$ cat config.mk
export PLATFORM = ihp-sg13g2
export DESIGN_NAME = memory_interface
export DESIGN_NICKNAME = d
export VERILOG_FILES = /design/src/rtl/memory_interface_pkg.sv /design/src/rtl/memory_interface_load_extender.sv /design/src/rtl/memory_interface.sv
export SDC_FILE = /design/constraint.sdc
export NUM_CORES = 1
export LEC_CHECK = 0
export ABC_AREA = 1
export BUFFER_PORTS_ARGS = -buffer_cell sg13g2_buf_4
export CAP_MARGIN = 20
export CORE_UTILIZATION = 54
export DETAILED_ROUTE_END_ITERATION = 6
export PLACE_DENSITY = 0.83
export SLEW_MARGIN = 20
export SYNTH_ARGS = -nofsm -noshare
export SYNTH_HDL_FRONTEND = slang
export SYNTH_HIERARCHICAL = 1
export SYNTH_SLANG_ARGS = --single-unit
$ cat constraint.sdc
create_clock -name clk -period 4.35 [get_ports clk]
set_input_delay 0.2175 -clock clk [delete_from_list [all_inputs] [get_ports clk]]
set_output_delay 0.2175 -clock clk [all_outputs]
set_load 0.02 [all_outputs]
$ cat src/rtl/memory_interface_pkg.sv
// Shared definitions for the memory interface: size codes, FSM states and
// access-rule helpers used by the top and the load extender.
package memory_interface_pkg;

    localparam int DEF_XLEN       = 64;
    localparam int DEF_BUS_ADDR_W = 32;

    localparam logic [1:0] SZ_B = 2'b00;
    localparam logic [1:0] SZ_H = 2'b01;
    localparam logic [1:0] SZ_W = 2'b10;
    localparam logic [1:0] SZ_D = 2'b11;

    typedef enum logic [1:0] {IDLE, BEAT0, BEAT1, DONE} state_e;

    function automatic logic is_misaligned(input logic [1:0] size, input logic [2:0] a);
        case (size)
            SZ_H:    return a[0];
            SZ_W:    return |a[1:0];
            SZ_D:    return |a;
            default: return 1'b0;
        endcase
    endfunction

    // Byte enables for a store; wide accesses always use the full word.
    function automatic logic [3:0] store_be(input logic [1:0] size, input logic [1:0] lo);
        case (size)
            SZ_B:    return 4'b0001 << lo;
            SZ_H:    return 4'b0011 << lo;
            default: return 4'b1111;
        endcase
    endfunction

endpackage

$ cat src/rtl/memory_interface_load_extender.sv
// Combinational load path: pick the addressed lane out of the bus word and
// sign- or zero-extend it to the datapath width.
module load_extender
    import memory_interface_pkg::*;
#(
    parameter int XLEN = DEF_XLEN
) (
    input  logic [31:0]     rdata,
    input  logic [1:0]      lo,
    input  logic [1:0]      size,
    input  logic            zext,
    output logic [XLEN-1:0] data
);

    logic [31:0] lane;

    always_comb begin
        lane = rdata >> {lo, 3'b000};
        case (size)
            SZ_B:    data = zext ? XLEN'(lane[7:0])  : XLEN'($signed(lane[7:0]));
            SZ_H:    data = zext ? XLEN'(lane[15:0]) : XLEN'($signed(lane[15:0]));
            SZ_W:    data = zext ? XLEN'(lane)       : XLEN'($signed(lane));
            default: data = XLEN'(rdata);
        endcase
    end

endmodule

$ cat src/rtl/memory_interface.sv
// Memory-side partner of the control unit: turns a held memory_start into one
// or two 32-bit bus beats and answers with a single-cycle memory_done.
module memory_interface
    import memory_interface_pkg::*;
#(
    parameter int XLEN       = DEF_XLEN,
    parameter int BUS_ADDR_W = DEF_BUS_ADDR_W
) (
    input  logic                  clk,
    input  logic                  reset,
    input  logic                  memory_start,
    input  logic                  sel_mem_operation,
    input  logic [1:0]            sel_mem_size,
    input  logic [2:0]            sel_mem_extension,
    input  logic [XLEN-1:0]       address,
    input  logic [XLEN-1:0]       write_data,
    output logic                  memory_done,
    output logic [XLEN-1:0]       read_data,
    output logic                  misaligned,
    output logic                  bus_req,
    output logic                  bus_we,
    output logic [BUS_ADDR_W-1:0] bus_addr,
    output logic [3:0]            bus_be,
    output logic [31:0]           bus_wdata,
    input  logic [31:0]           bus_rdata,
    input  logic                  bus_ack
);

    state_e                state_q, state_d;
    logic                  bus_req_q, bus_req_d;
    logic                  bus_we_q, bus_we_d;
    logic [BUS_ADDR_W-1:0] bus_addr_q, bus_addr_d;
    logic [3:0]            bus_be_q, bus_be_d;
    logic [31:0]           bus_wdata_q, bus_wdata_d;
    logic [XLEN-1:0]       read_data_q, read_data_d;
    logic                  done_q, done_d;
    logic                  mis_q, mis_d;
    logic [1:0]            size_q, size_d;
    logic [1:0]            lo_q, lo_d;
    logic                  zext_q, zext_d;
    logic [31:0]           lo_word_q, lo_word_d;
    logic [31:0]           wdata0;
    logic [XLEN-1:0]       ext_data;
    logic                  unused_ok;

    assign unused_ok = ^{address[XLEN-1:BUS_ADDR_W], sel_mem_extension[1:0]};

    load_extender #(.XLEN(XLEN)) u_load_extender (
        .rdata (bus_rdata),
        .lo    (lo_q),
        .size  (size_q),
        .zext  (zext_q),
        .data  (ext_data)
    );

    always_comb begin
        case (sel_mem_size)
            SZ_B:    wdata0 = 32'(write_data[7:0])  << {address[1:0], 3'b000};
            SZ_H:    wdata0 = 32'(write_data[15:0]) << {address[1:0], 3'b000};
            default: wdata0 = write_data[31:0];
        endcase
    end

    always_comb begin
        state_d     = state_q;
        bus_req_d   = bus_req_q;
        bus_we_d    = bus_we_q;
        bus_addr_d  = bus_addr_q;
        bus_be_d    = bus_be_q;
        bus_wdata_d = bus_wdata_q;
        read_data_d = read_data_q;
        done_d      = 1'b0;
        mis_d       = 1'b0;
        size_d      = size_q;
        lo_d        = lo_q;
        zext_d      = zext_q;
        lo_word_d   = lo_word_q;
        case (state_q)
            IDLE: if (memory_start) begin
                if (is_misaligned(sel_mem_size, address[2:0])) begin
                    state_d = DONE;
                    done_d  = 1'b1;
                    mis_d   = 1'b1;
                end else begin
                    state_d     = BEAT0;
                    bus_req_d   = 1'b1;
                    bus_we_d    = sel_mem_operation;
                    bus_addr_d  = {address[BUS_ADDR_W-1:2], 2'b00};
                    bus_be_d    = sel_mem_operation ? store_be(sel_mem_size, address[1:0]) : 4'b0000;
                    bus_wdata_d = sel_mem_operation ? wdata0 : 32'h0;
                    size_d      = sel_mem_size;
                    lo_d        = address[1:0];
                    zext_d      = sel_mem_extension[2];
                end
            end
            BEAT0: if (bus_ack) begin
                if (size_q == SZ_D) begin
                    // request stays up; only the beat-specific fields move on
                    state_d     = BEAT1;
                    bus_addr_d  = bus_addr_q + BUS_ADDR_W'(4);
                    bus_wdata_d = bus_we_q ? write_data[63:32] : 32'h0;
                    lo_word_d   = bus_rdata;
                end else begin
                    state_d = DONE;
                    done_d  = 1'b1;
                    if (!bus_we_q) read_data_d = ext_data;
                end
            end
            BEAT1: if (bus_ack) begin
                state_d = DONE;
                done_d  = 1'b1;
                if (!bus_we_q) read_data_d = XLEN'({bus_rdata, lo_word_q});
            end
            default: state_d = IDLE;
        endcase
        if (state_d == DONE) begin
            bus_req_d   = 1'b0;
            bus_we_d    = 1'b0;
            bus_addr_d  = '0;
            bus_be_d    = 4'b0000;
            bus_wdata_d = 32'h0;
        end
    end

    always_ff @(posedge clk or posedge reset) begin
        if (reset) begin
            state_q     <= IDLE;
            bus_req_q   <= 1'b0;
            bus_we_q    <= 1'b0;
            bus_addr_q  <= '0;
            bus_be_q    <= 4'b0000;
            bus_wdata_q <= 32'h0;
            read_data_q <= '0;
            done_q      <= 1'b0;
            mis_q       <= 1'b0;
            size_q      <= SZ_B;
            lo_q        <= 2'b00;
            zext_q      <= 1'b0;
            lo_word_q   <= 32'h0;
        end else begin
            state_q     <= state_d;
            bus_req_q   <= bus_req_d;
            bus_we_q    <= bus_we_d;
            bus_addr_q  <= bus_addr_d;
            bus_be_q    <= bus_be_d;
            bus_wdata_q <= bus_wdata_d;
            read_data_q <= read_data_d;
            done_q      <= done_d;
            mis_q       <= mis_d;
            size_q      <= size_d;
            lo_q        <= lo_d;
            zext_q      <= zext_d;
            lo_word_q   <= lo_word_d;
        end
    end

    assign memory_done = done_q;
    assign misaligned  = mis_q;
    assign read_data   = read_data_q;
    assign bus_req     = bus_req_q;
    assign bus_we      = bus_we_q;
    assign bus_addr    = bus_addr_q;
    assign bus_be      = bus_be_q;
    assign bus_wdata   = bus_wdata_q;

endmodule

==> results of run 1 <==
-- flip-flops by register name, indices dropped and copies added, names as in the netlist, 2 cells and up --
| register | count |
|---|---|
| lo_q | 2 |
| bus_addr | 30 |
| read_data | 64 |
| size_q | 2 |
| bus_wdata | 32 |
| state_q | 2 |
| lo_word_q | 32 |
| bus_be | 4 |
-- cell usage after synthesis (all sizes together) --
cell type	count
o21ai	186
nor2b	4
buf	114
mux2	2
dfrbpq	173
inv	125
nand3b	3
a21oi	155
nand2	232
xor2	2
nor2	138
xnor2	4
tielo	1
a21o	5
dlygate4sd2	1
and2	1
nand4	2
a22oi	42
nand2b	47
nor3	15
nand3	59
-- power by group --
part	internal [W]	total (W)	switching, W
Combinational	0.00131	0.00321	0.00190
Sequential	0.00323	0.00354	0.000307
Clock	0.00110	0.00162	0.000524
Total	0.00564	0.00837	0.00273
-- worst max-delay path, cell delays in order, from the launching register on --
cell and delay [ns]:
dfrbpq_1 0.24, nand2_2 0.10, nor3_2 0.14, nand4_1 0.24, nor3_2 0.19, nand4_1 0.20
nor3_2 0.16, nand3_1 0.22, nor3_2 0.17, nand3_1 0.24, nor3_2 0.17, nand2_2 0.08
nand2_1 0.04, nand3_1 0.07, nand2_1 0.06, nand2_2 0.04
-- per-layer routing --
layer | wire [µm] | track usage | vias up
Metal3 | 20000 | 0.196 | 410
Metal1 | - | - | 5117
Metal5 | 0 | 0 | -
Metal4 | 2430 | 0.00540 | 2
Metal2 | 21600 | 0.303 | 4575
-- logic make-up (layout without fill, tap and decap cells) --
logic type	Yosys count	after routing	share of synthesized area
compound gates	388	388	0.202
xor+xnor	6	6	0.00487
buf+inv	240	597	0.0946
flops	173	173	0.474
mux	2	2	0.00203
other cells	1	2	0.000406
simple gates	501	501	0.221
-- worst paths after layout --
kind | endpoint | depth (start not counted)
max | bus_addr[31] | 15
min reg2reg | bus_wdata[11] | 2
min | lo_word_q[16] | 3
min in group asynchronous | bus_addr[25] | 2
max reg2reg | bus_addr[31] | 15
max in group asynchronous | read_data[14] | 7
-- stage by stage --
stage	cell area (µm²)	hold WS [ns]	setup slack, ns
after global routing	23400	0.00338	1.67
after floorplan	17900	0.279	0.985
after CTS	23400	0.0000844	1.95
after detailed placement	21800	0.286	1.96
final	23400	0.0198	1.88
after global placement	21800	0.281	2.05
-- area by class of cell --
type,instances,share of cell area
clock inverters,13,0.00302
inverters,125,0.0296
flip-flops and latches,173,0.362
tie cells,2,0.000620
clock buffers,49,0.0643
multi-input cells,897,0.329
repair buffers,410,0.211
==> metrics.md, run 1 <==
| Metric | Value |
|---|---|
| Failing checks | `max-fanout violations` |
| Post-CTS setup buffers | `0` |
| Post-route ant nets | `0` |
| Seq cells post-synth | `173` |
| Vias in the first global route | `9921` |
| DRT iter0 DRCs | `765` |
| Slew @ Worst Pin | `0.469 ns` |
| Hold WC Path Type | `input port to register` |
| Cell taking the most area after synthesis | `dfrbpq_1` |
| First-pass GRT wire length | `67700 µm` |
| # IOs | `306` |
| Die Width | `217 µm` |
| Rel. slew slack | `0.813` |
| Setup_tns | `0 ns` |
| Share of the synthesized area in the top cell type | `0.474` |
| Reg-to-reg startpoint | `bus_addr[2]` |
| Core area | `0.0322 mm²` |
| # fillers | `1479` |
| Netlist cell types | `30` |
| Final hold violations | `0` |
| Critical path peak fanout | `5` |
| Static leakage | `743 nW` |
| Hold_sp | `bus_rdata[16]` |
| Commonest non-fill, non-tap cell in the layout | `buf_4` |
| Clock Tree Buf Depth | `3` |
| Multi-input combinational cell area | `0.00770 mm²` |
| First-pass iteration count of the detailed router | `4` |
| Die H | `217 µm` |
| Critical path launch point | `bus_addr[2]` |
| Starting Density | `0.554` |
| Util after Layout | `0.726` |
| Final HPWL DP | `35200 µm` |
| Vias | `10100` |
| Sequential fraction of the synthesis area | `0.474` |
| Register area | `0.00848 mm²` |
| CTS resizes | `0` |
| Worst skew pair latency | `0.38 ns` |
| Max-fanout violation count | `1` |
| Routed WL per cell | `26.4 µm` |
| Gpl congestion | `0.626` |
| # Taps | `0` |
| Cts-stage hold buffer count | `2` |
| Max Fclk | `405 MHz` |
| Tot Pwr | `0.00837 W` |
| Crit end category | `register` |
| Total global-route track usage | `0.123` |
| Avg Synthesized Cell Area | `13.6 µm²` |
| Vias/cell | `6.05` |
| Ratio of cells with drive above 1 in the final layout | `0.201` |
| Initial antenna violation count | `0` |
| Peak VDD IR | `4.97 mV` |
| Clock edge transition at the registers on the reported setup and hold paths | `0.03 ns` |
| Fin Clk Skew | `0.0104 ns` |
| Placed Cells | `1605` |
| Setup crit start kind | `register` |
| Top post-synthesis cells by area | `dfrbpq_1, o21ai_1, nand2_1` |
| DRC | `0` |
| Required time worst endpoint | `4.61 ns` |
| Total grt overflow | `0` |
| Synth Warn # | `4` |
| CTS buffer count | `49` |
| P&R area growth vs syn | `31.0%` |
| Fin nets | `1828` |
| Critical path type | `register to register` |
| Final min period | `2.47 ns` |
| H-tree levels | `5` |
| Port Buf Inserts | `269` |
| Most frequent cells in the layout | `buf_4, nand2_1, o21ai_1` |
| Post-synthesis cell area | `0.0179 mm²` |
| Unrepaired setup endpoints after global routing | `false` |
| Die area | `0.0471 mm²` |
| Row cnt | `47` |
| WL final | `44100 µm` |
| Final setup fails | `0` |
| Max Cap Viol | `0` |
| Clock root buffer | `buf_8` |
| Largest net degree at the start of global routing | `17` |
| Final Cycle Share | `0.567` |
| Clk sink count | `173` |
| Max Transition Viols Final | `0` |
| Pwr Density | `358 mW/mm²` |
| Antenna Cells | `0` |
| Mapped Cells | `1311` |
| TritonCTS clock tree | `built` |
| Non-filler instance count after layout | `1669` |
| Run status | `finished, violations left` |
| Crit path DAT | `2.72 ns` |
| FF-to-FF setup slack | `1.88 ns` |
Note: power is estimated with default switching activity, not from simulation.
==> run 2: changes to the inputs <==
--- a/config.mk
+++ b/config.mk
@@ -8,9 +8,9 @@
 export ABC_AREA = 1
 export BUFFER_PORTS_ARGS = -buffer_cell sg13g2_buf_4
 export CAP_MARGIN = 20
-export CORE_UTILIZATION = 54
+export CORE_UTILIZATION = 49
 export DETAILED_ROUTE_END_ITERATION = 6
-export PLACE_DENSITY = 0.83
+export PLACE_DENSITY = 0.79
 export SLEW_MARGIN = 20
 export SYNTH_ARGS = -nofsm -noshare
 export SYNTH_HDL_FRONTEND = slang
==> constraint.sdc (replaced) <==
create_clock -name clk -period 2.13 [get_ports clk]
set_input_delay 0.1065 -clock clk [delete_from_list [all_inputs] [get_ports clk]]
set_output_delay 0.1065 -clock clk [all_outputs]
set_load 0.02 [all_outputs]
==> run 2 against run 1 <==
  * The flow still finishes with violations (max-fanout violations)
  * Worst setup slack lost 1.8 ns
  * Largest cell class unchanged
  * Flip-flop and latch count is the same
  * Clock skew grew 0.012 ns
  * Maximum frequency grew 19%
  * Sequential power grew 100%
  * Via count grew 5.6%
  * First-iteration DRC count shrank 3.5%
  * Clock power grew 110%
  * Sequential share of layout area shrank 2.8 points
==> metrics.md, run 2 (same netlist as run 1, synthesis figures left out) <==
| Metric | Value |
|---|---|
| Total global-route track usage | `0.122` |
| Vias | `10700` |
| DRT iter0 DRCs | `738` |
| Sw frac | `0.328` |
| # IOs | `306` |
| First-pass GRT wire length | `72900 µm` |
| Reg-to-reg startpoint | `bus_addr[3]` |
| Max Cap Viol | `0` |
| Final hold violations | `0` |
| Die area | `0.0511 mm²` |
| Critical path type | `register to register` |
| Hold_sp | `address[18]` |
| Pwr Density | `690 mW/mm²` |
| Commonest non-fill, non-tap cell in the layout | `buf_4` |
| Fin nets | `1955` |
| Worst skew pair latency | `0.38 ns` |
| Internal | `0.0117 W` |
| Slowest stage delay, CP | `0.21 ns` |
| Final setup fails | `0` |
| Clock Tree Buf Depth | `3` |
| Util after Layout | `0.704` |
| CTS buffer count | `49` |
| Fin Clk Skew | `0.0223 ns` |
| Max-fanout violation count | `1` |
| Largest net degree at the start of global routing | `17` |
| Crit end category | `register` |
| Hold WC Path Type | `input port to register` |
| Routed WL per cell | `26.9 µm` |
| Comb pwr share | `0.395` |
| Critical path launch point | `bus_addr[3]` |
| DRC | `0` |
| Static leakage | `916 nW` |
| Largest delay contributor family on the critical path | `simple AND/OR/NAND/NOR gates` |
| Initial antenna violation count | `0` |
| CP most frequent cell | `nor3_2` |
| Most frequent cells in the layout | `buf_4, nand2_1, o21ai_1` |
| Tot Pwr | `0.0175 W` |
| Setup crit start kind | `register` |
| H-tree levels | `5` |
| # Taps | `0` |
| Clock edge transition at the registers on the reported setup and hold paths | `0.03 ns` |
| WL Metal2 | `24600 µm` |
| Unrepaired setup endpoints after global routing | `true` |
| WL final | `48200 µm` |
| Clock Power Share | `0.191` |
| Metal3 WL | `21300 µm` |
| Cells along the critical path | `nand2_2, nor3_2, nand4_1, nor3_2, nand4_1, nor3_2, nand3_1, nor3_2, nand3_1, buf_4, nor3_2, nand2_2, nand2_2, nand3_1, nand2_1, nand2_2` |
| Slowest cell on crit path | `dfrbpq_2` |
| Final Cycle Share | `0.976` |
| Total grt overflow | `0` |
| Row cnt | `50` |
| Required time worst endpoint | `2.38 ns` |
| Crit path DAT | `2.33 ns` |
| Clk sink count | `173` |
| Failing checks | `max-fanout violations` |
| Top layer in use | `Metal5` |
| Gpl congestion | `0.610` |
| Critical path peak fanout | `4` |
| Max Fclk | `481 MHz` |
| Port Buf Inserts | `269` |
| Peak VDD IR | `15.6 mV` |
| Ratio of cells with drive above 1 in the final layout | `0.199` |
| Antenna Cells | `0` |
| Reg power frac | `0.415` |
| Post-route ant nets | `0` |
| Clock root buffer | `buf_8` |
| First-pass iteration count of the detailed router | `5` |
| P&R area growth vs syn | `41.9%` |
| Vias/cell | `5.94` |
| Final HPWL DP | `35900 µm` |
| Die Width | `226 µm` |
| Rel. slew slack | `0.711` |
| CP Buf/Inv Count | `1` |
| TritonCTS clock tree | `built` |
| Metal4 wire length | `2270 µm` |
| Vias in the first global route | `10600` |
| Final min period | `2.08 ns` |
| Core area | `0.0360 mm²` |
| Die H | `226 µm` |
| Net Sw Power | `0.00573 W` |
| Max Transition Viols Final | `0` |
| Starting Density | `0.496` |
| Run status | `finished, violations left` |
| Max FFs per register | `64` |
| Slew @ Worst Pin | `0.724 ns` |
[run 2: cell types whose count changed in the layout (fill, tap and decap cells not counted), sizes merged]
cell | before | now
dlygate4sd3 | 2 | 104
buf | 457 | 482
[run 2: final timing paths]
kind	end	slack, ns	cells after the start
hold / removal	bus_addr[18]	0.03	4
setup reg to reg	bus_addr[31]	0.05	16
max in group asynchronous	lo_word_q[15]	1.37	5
min in group asynchronous	read_data[48]	0.19	3
hold reg to reg	bus_wdata[15]	0.29	2
setup / recovery	bus_addr[31]	0.05	16
[run 2: area by class of cell]
| type | instances | area, µm² |
|---|---|---|
| Timing Repair Buffer | 537 | 6870 |
| Clock buffer | 49 | 1500 |
| Multi-Input combinational cell | 897 | 7710 |
| Inverter | 125 | 695 |
| Tie cell | 2 | 14.5 |
| Clock inverter | 13 | 70.8 |
| Sequential cell | 173 | 8480 |
| Fill cell | 1547 | 10700 |
[run 2: worst reg2reg max path, stage delays in order (launching register included)]
cell      delay, ns
dfrbpq_2       0.21
nand2_2        0.08
nor3_2         0.11
nand4_1        0.18
nor3_2         0.17
nand4_1        0.19
nor3_2         0.15
nand3_1        0.15
nor3_2         0.13
nand3_1        0.10
buf_4          0.10
nor3_2         0.12
nand2_2        0.08
nand2_2        0.04
nand3_1        0.07
nand2_1        0.06
nand2_2        0.04
[run 2: through the flow]
step | setup slack (ns) | TNS, ns | hold WS (ns) | instances | area [µm²]
after floorplan | 0.116 | 0 | 0.206 | 1312 | 17900
after global placement | 0.160 | 0 | 0.280 | 1620 | 22000
after detailed placement | 0.0581 | 0 | 0.285 | 1620 | 22000
after CTS | 0.0378 | 0 | 0.00213 | 1786 | 25200
after global routing | -0.0997 | -0.309 | 0.0289 | 1796 | 25400
final | 0.0519 | 0 | 0.0315 | 1796 | 25400
[run 2: metal layers]
layer / vias up / global-route usage
Metal1: 5376 / -
Metal2: 4898 / 0.306
Metal3: 387 / 0.190
Metal4: 7 / 0.00489
Metal5: - / 0
[run 2: power groups by stage]
stage / logic [W] / clock network, W / registers, W
floorplan: 0.00347 / 0 / 0.00772
global placement: 0.00644 / 0 / 0.00724
detailed placement: 0.00658 / 0 / 0.00727
CTS: 0.00677 / 0.00336 / 0.00724
global route: 0.00751 / 0.00352 / 0.00736
finish: 0.00690 / 0.00333 / 0.00725
[run 2: repair_timing]
action                     4_1_cts  5_1_grt
hold buffers                   104        0
setup buffers                    0       10
setup endpoints to repair        0       19
hold endpoints to repair       124        0
resized for setup                0        9
==> run 3: changes to the inputs <==
--- a/config.mk
+++ b/config.mk
@@ -5,7 +5,6 @@
 export SDC_FILE = /design/constraint.sdc
 export NUM_CORES = 1
 export LEC_CHECK = 0
-export ABC_AREA = 1
 export BUFFER_PORTS_ARGS = -buffer_cell sg13g2_buf_4
 export CAP_MARGIN = 20
 export CORE_UTILIZATION = 49
==> run 3 against run 2 <==
  * The flow still finishes with violations (max-fanout violations)
  * Critical path depth fell by 9
  * Cell count decreased by 16%
  * Flip-flop and latch count stayed put
  * Worst setup slack better by 0.27 ns
  * Total power decreased by 3.1%
  * Clock-buffer cell count is the same
  * Clock skew shrank 0.0074 ns
  * Largest power group unchanged
  * Highest routed layer is now Metal4
  * Synthesized cell count fell by 17%
  * Maximum frequency up 15%
  * Via count decreased by 10%
==> metrics.md, run 3 <==
| Metric | Value |
|---|---|
| Most common cell in the synthesized netlist | `mux2_1` |
| Vias | `9592` |
| Unrepaired setup endpoints after global routing | `false` |
| Mapped Cells | `1085` |
| Required time worst endpoint | `2.37 ns` |
| Synth Warn # | `4` |
| Reg2reg end | `bus_wdata[7]` |
| Post-route ant nets | `0` |
| CTS buffer count | `49` |
| Max Cap Viol | `0` |
| Crit path DAT | `2.05 ns` |
| Register area | `0.00848 mm²` |
| Seq cells post-synth | `173` |
| Avg Synthesized Cell Area | `17.1 µm²` |
| Slew @ Worst Pin | `0.496 ns` |
| Largest family of logic cells by synthesized area | `multiplexers` |
| Slowest stage delay, CP | `0.41 ns` |
| Port Buf Inserts | `269` |
| Reg2Reg Depth | `7` |
| Most used DFF post-synth | `dfrbpq_1` |
| Die Width | `230 µm` |
| Static leakage | `1000 nW` |
| Crit end category | `register` |
| Largest net degree at the start of global routing | `17` |
| CTS resizes | `0` |
| Share of the synthesized area in the top cell type | `0.457` |
| Hold WC Path Type | `input port to register` |
| Post-CTS setup buffers | `0` |
| CP Buf/Inv Count | `2` |
| Antenna Cells | `0` |
| Rel. slew slack | `0.802` |
| Final HPWL DP | `36000 µm` |
| Final hold violations | `0` |
| Max Transition Viols Final | `0` |
| Hold WS | `0.0223 ns` |
| Core area | `0.0374 mm²` |
| Pwr Density | `669 mW/mm²` |
| Vias/cell | `6.37` |
| Starting Density | `0.496` |
| Peak VDD IR | `21.2 mV` |
| Final Cycle Share | `0.849` |
| Fin Clk Skew | `0.0149 ns` |
| Cells along the critical path | `nor2b_1, and2_1, buf_1, a22oi_1, dlygate4sd3_1, nand2b_1, o21ai_1` |
| Die H | `230 µm` |
| # fillers | `1656` |
| DRT iter0 DRCs | `724` |
| Initial antenna violation count | `0` |
| Final min period | `1.81 ns` |
| First-pass iteration count of the detailed router | `5` |
| # Taps | `0` |
| Clock Tree Buf Depth | `3` |
| Total global-route track usage | `0.119` |
| Hold EP | `bus_be[0]` |
| Ratio of cells with drive above 1 in the final layout | `0.228` |
| # IOs | `306` |
| Clk sink count | `173` |
| Setup crit start kind | `register` |
| Mux contribution to synthesized area | `0.178` |
| Netlist cell types | `36` |
| P&R area growth vs syn | `36.4%` |
| Post-synthesis compound-gate area fraction | `0.138` |
| Max Fclk | `553 MHz` |
| Critical path peak fanout | `8` |
| FF-to-FF setup slack | `0.32 ns` |
| Fin nets | `1665` |
| Total grt overflow | `0` |
| Setup_tns | `0 ns` |
| Run status | `finished, violations left` |
| Simple-gate share of the synthesized area | `0.163` |
| DRC | `0` |
| Multi-input combinational cell area | `0.00890 mm²` |
| Hold_sp | `address[1]` |
| First-pass GRT wire length | `72100 µm` |
| Post-synthesis xor/xnor area fraction | `0.000782` |
| Sequential fraction of the synthesis area | `0.457` |
| Routed WL per cell | `31.6 µm` |
| TritonCTS clock tree | `built` |
| Cell taking the most area after synthesis | `dfrbpq_1` |
| Largest delay contributor family on the critical path | `simple AND/OR/NAND/NOR gates` |
| WL final | `47500 µm` |
| Slowest cell on crit path | `nor2b_1` |
| Top post-synthesis cells by area | `dfrbpq_1, mux2_1, o21ai_1` |
| Die area | `0.0527 mm²` |
| Clock root buffer | `buf_8` |
| Final setup fails | `0` |
| Gpl congestion | `0.594` |
| WHS Path Cells | `4` |
| Failing checks | `max-fanout violations` |
| Tot Pwr | `0.0169 W` |
| Reg-to-reg startpoint | `state_q[0]` |
| Max FFs per register | `64` |
| Worst skew pair latency | `0.38 ns` |
| Row cnt | `51` |
| Cts-stage hold buffer count | `76` |
| H-tree levels | `5` |
| Critical path type | `register to register` |
| Clock edge transition at the registers on the reported setup and hold paths | `0.03 ns` |
| Commonest non-fill, non-tap cell in the layout | `buf_4` |
| Synth top cells by count | `mux2_1, dfrbpq_1, o21ai_1` |
| Most frequent cells in the layout | `buf_4, mux2_1, dfrbpq_1` |
| Post-synthesis cell area | `0.0186 mm²` |
| Max-fanout violation count | `1` |
| Vias in the first global route | `9808` |
## run 3: cell types whose count changed after synthesis, sizes merged, moves of 22 or more
cell    before  now
a21oi      155   49
o21ai      186  103
and2         1   26
nand3       59   25
nor2       138   43
inv        125   24
nand2      232   96
a221oi       0   22
mux2         2  180
## run 3: worst max-delay path by stage
| stage | start | end | depth (start not counted) |
|---|---|---|---|
| after floorplan | reset | bus_addr[10] | 1 |
| after global placement | size_q[0] | read_data[50] | 9 |
| after detailed placement | size_q[0] | read_data[49] | 9 |
| after CTS | state_q[0] | bus_wdata[7] | 7 |
| after global routing | state_q[0] | bus_wdata[7] | 7 |
| final | state_q[0] | bus_wdata[7] | 7 |
## run 3: power breakdown
part / switching [W] / total [W] / internal [W]
clock network: 0.00109 / 0.00333 / 0.00225
logic: 0.00323 / 0.00663 / 0.00340
registers: 0.000658 / 0.00697 / 0.00631
total: 0.00497 / 0.0169 / 0.0120
## run 3: layout make-up
class,count,share of cell area
Clock buffer,49,0.0594
Clock inverter,13,0.00280
Inverter,24,0.00523
Multi-Input combinational cell,764,0.352
Sequential cell,173,0.335
Tie cell,2,0.000573
Timing Repair Buffer,481,0.246
## run 3: logic make-up (layout without fill, tap and decap cells)
group / count (synthesis) / count (layout)
buffers and inverters: 147 / 567
AO/OA/AOI/OAI: 249 / 249
flip-flops: 173 / 173
other: 1 / 2
multiplexers: 181 / 181
XOR/XNOR: 1 / 1
AND/OR/NAND/NOR: 333 / 333
## run 3: layer usage
metal / GRT usage / wire length, µm
Metal5: 0 / 0
Metal4: 0.00745 / 2270
Metal3: 0.183 / 20700
Metal2: 0.296 / 24600
## run 3: worst min-delay path, stage by stage
cell     delay [ns]
buf_4          0.07
nor2_1         0.05
nor2_1         0.06
o21ai_1        0.06
## run 3: through the flow
step / utilization / cells / setup WS, ns / instance area (µm²)
3_3_place_gp: 0.602 / 1368 / 0.465 / 22500
4_1_cts: 0.677 / 1506 / 0.343 / 25300
6_report: 0.677 / 1506 / 0.321 / 25300
2_1_floorplan: - / 1086 / 0.319 / 18600
5_1_grt: 0.677 / 1506 / 0.182 / 25300
3_5_place_dp: 0.602 / 1368 / 0.421 / 22500
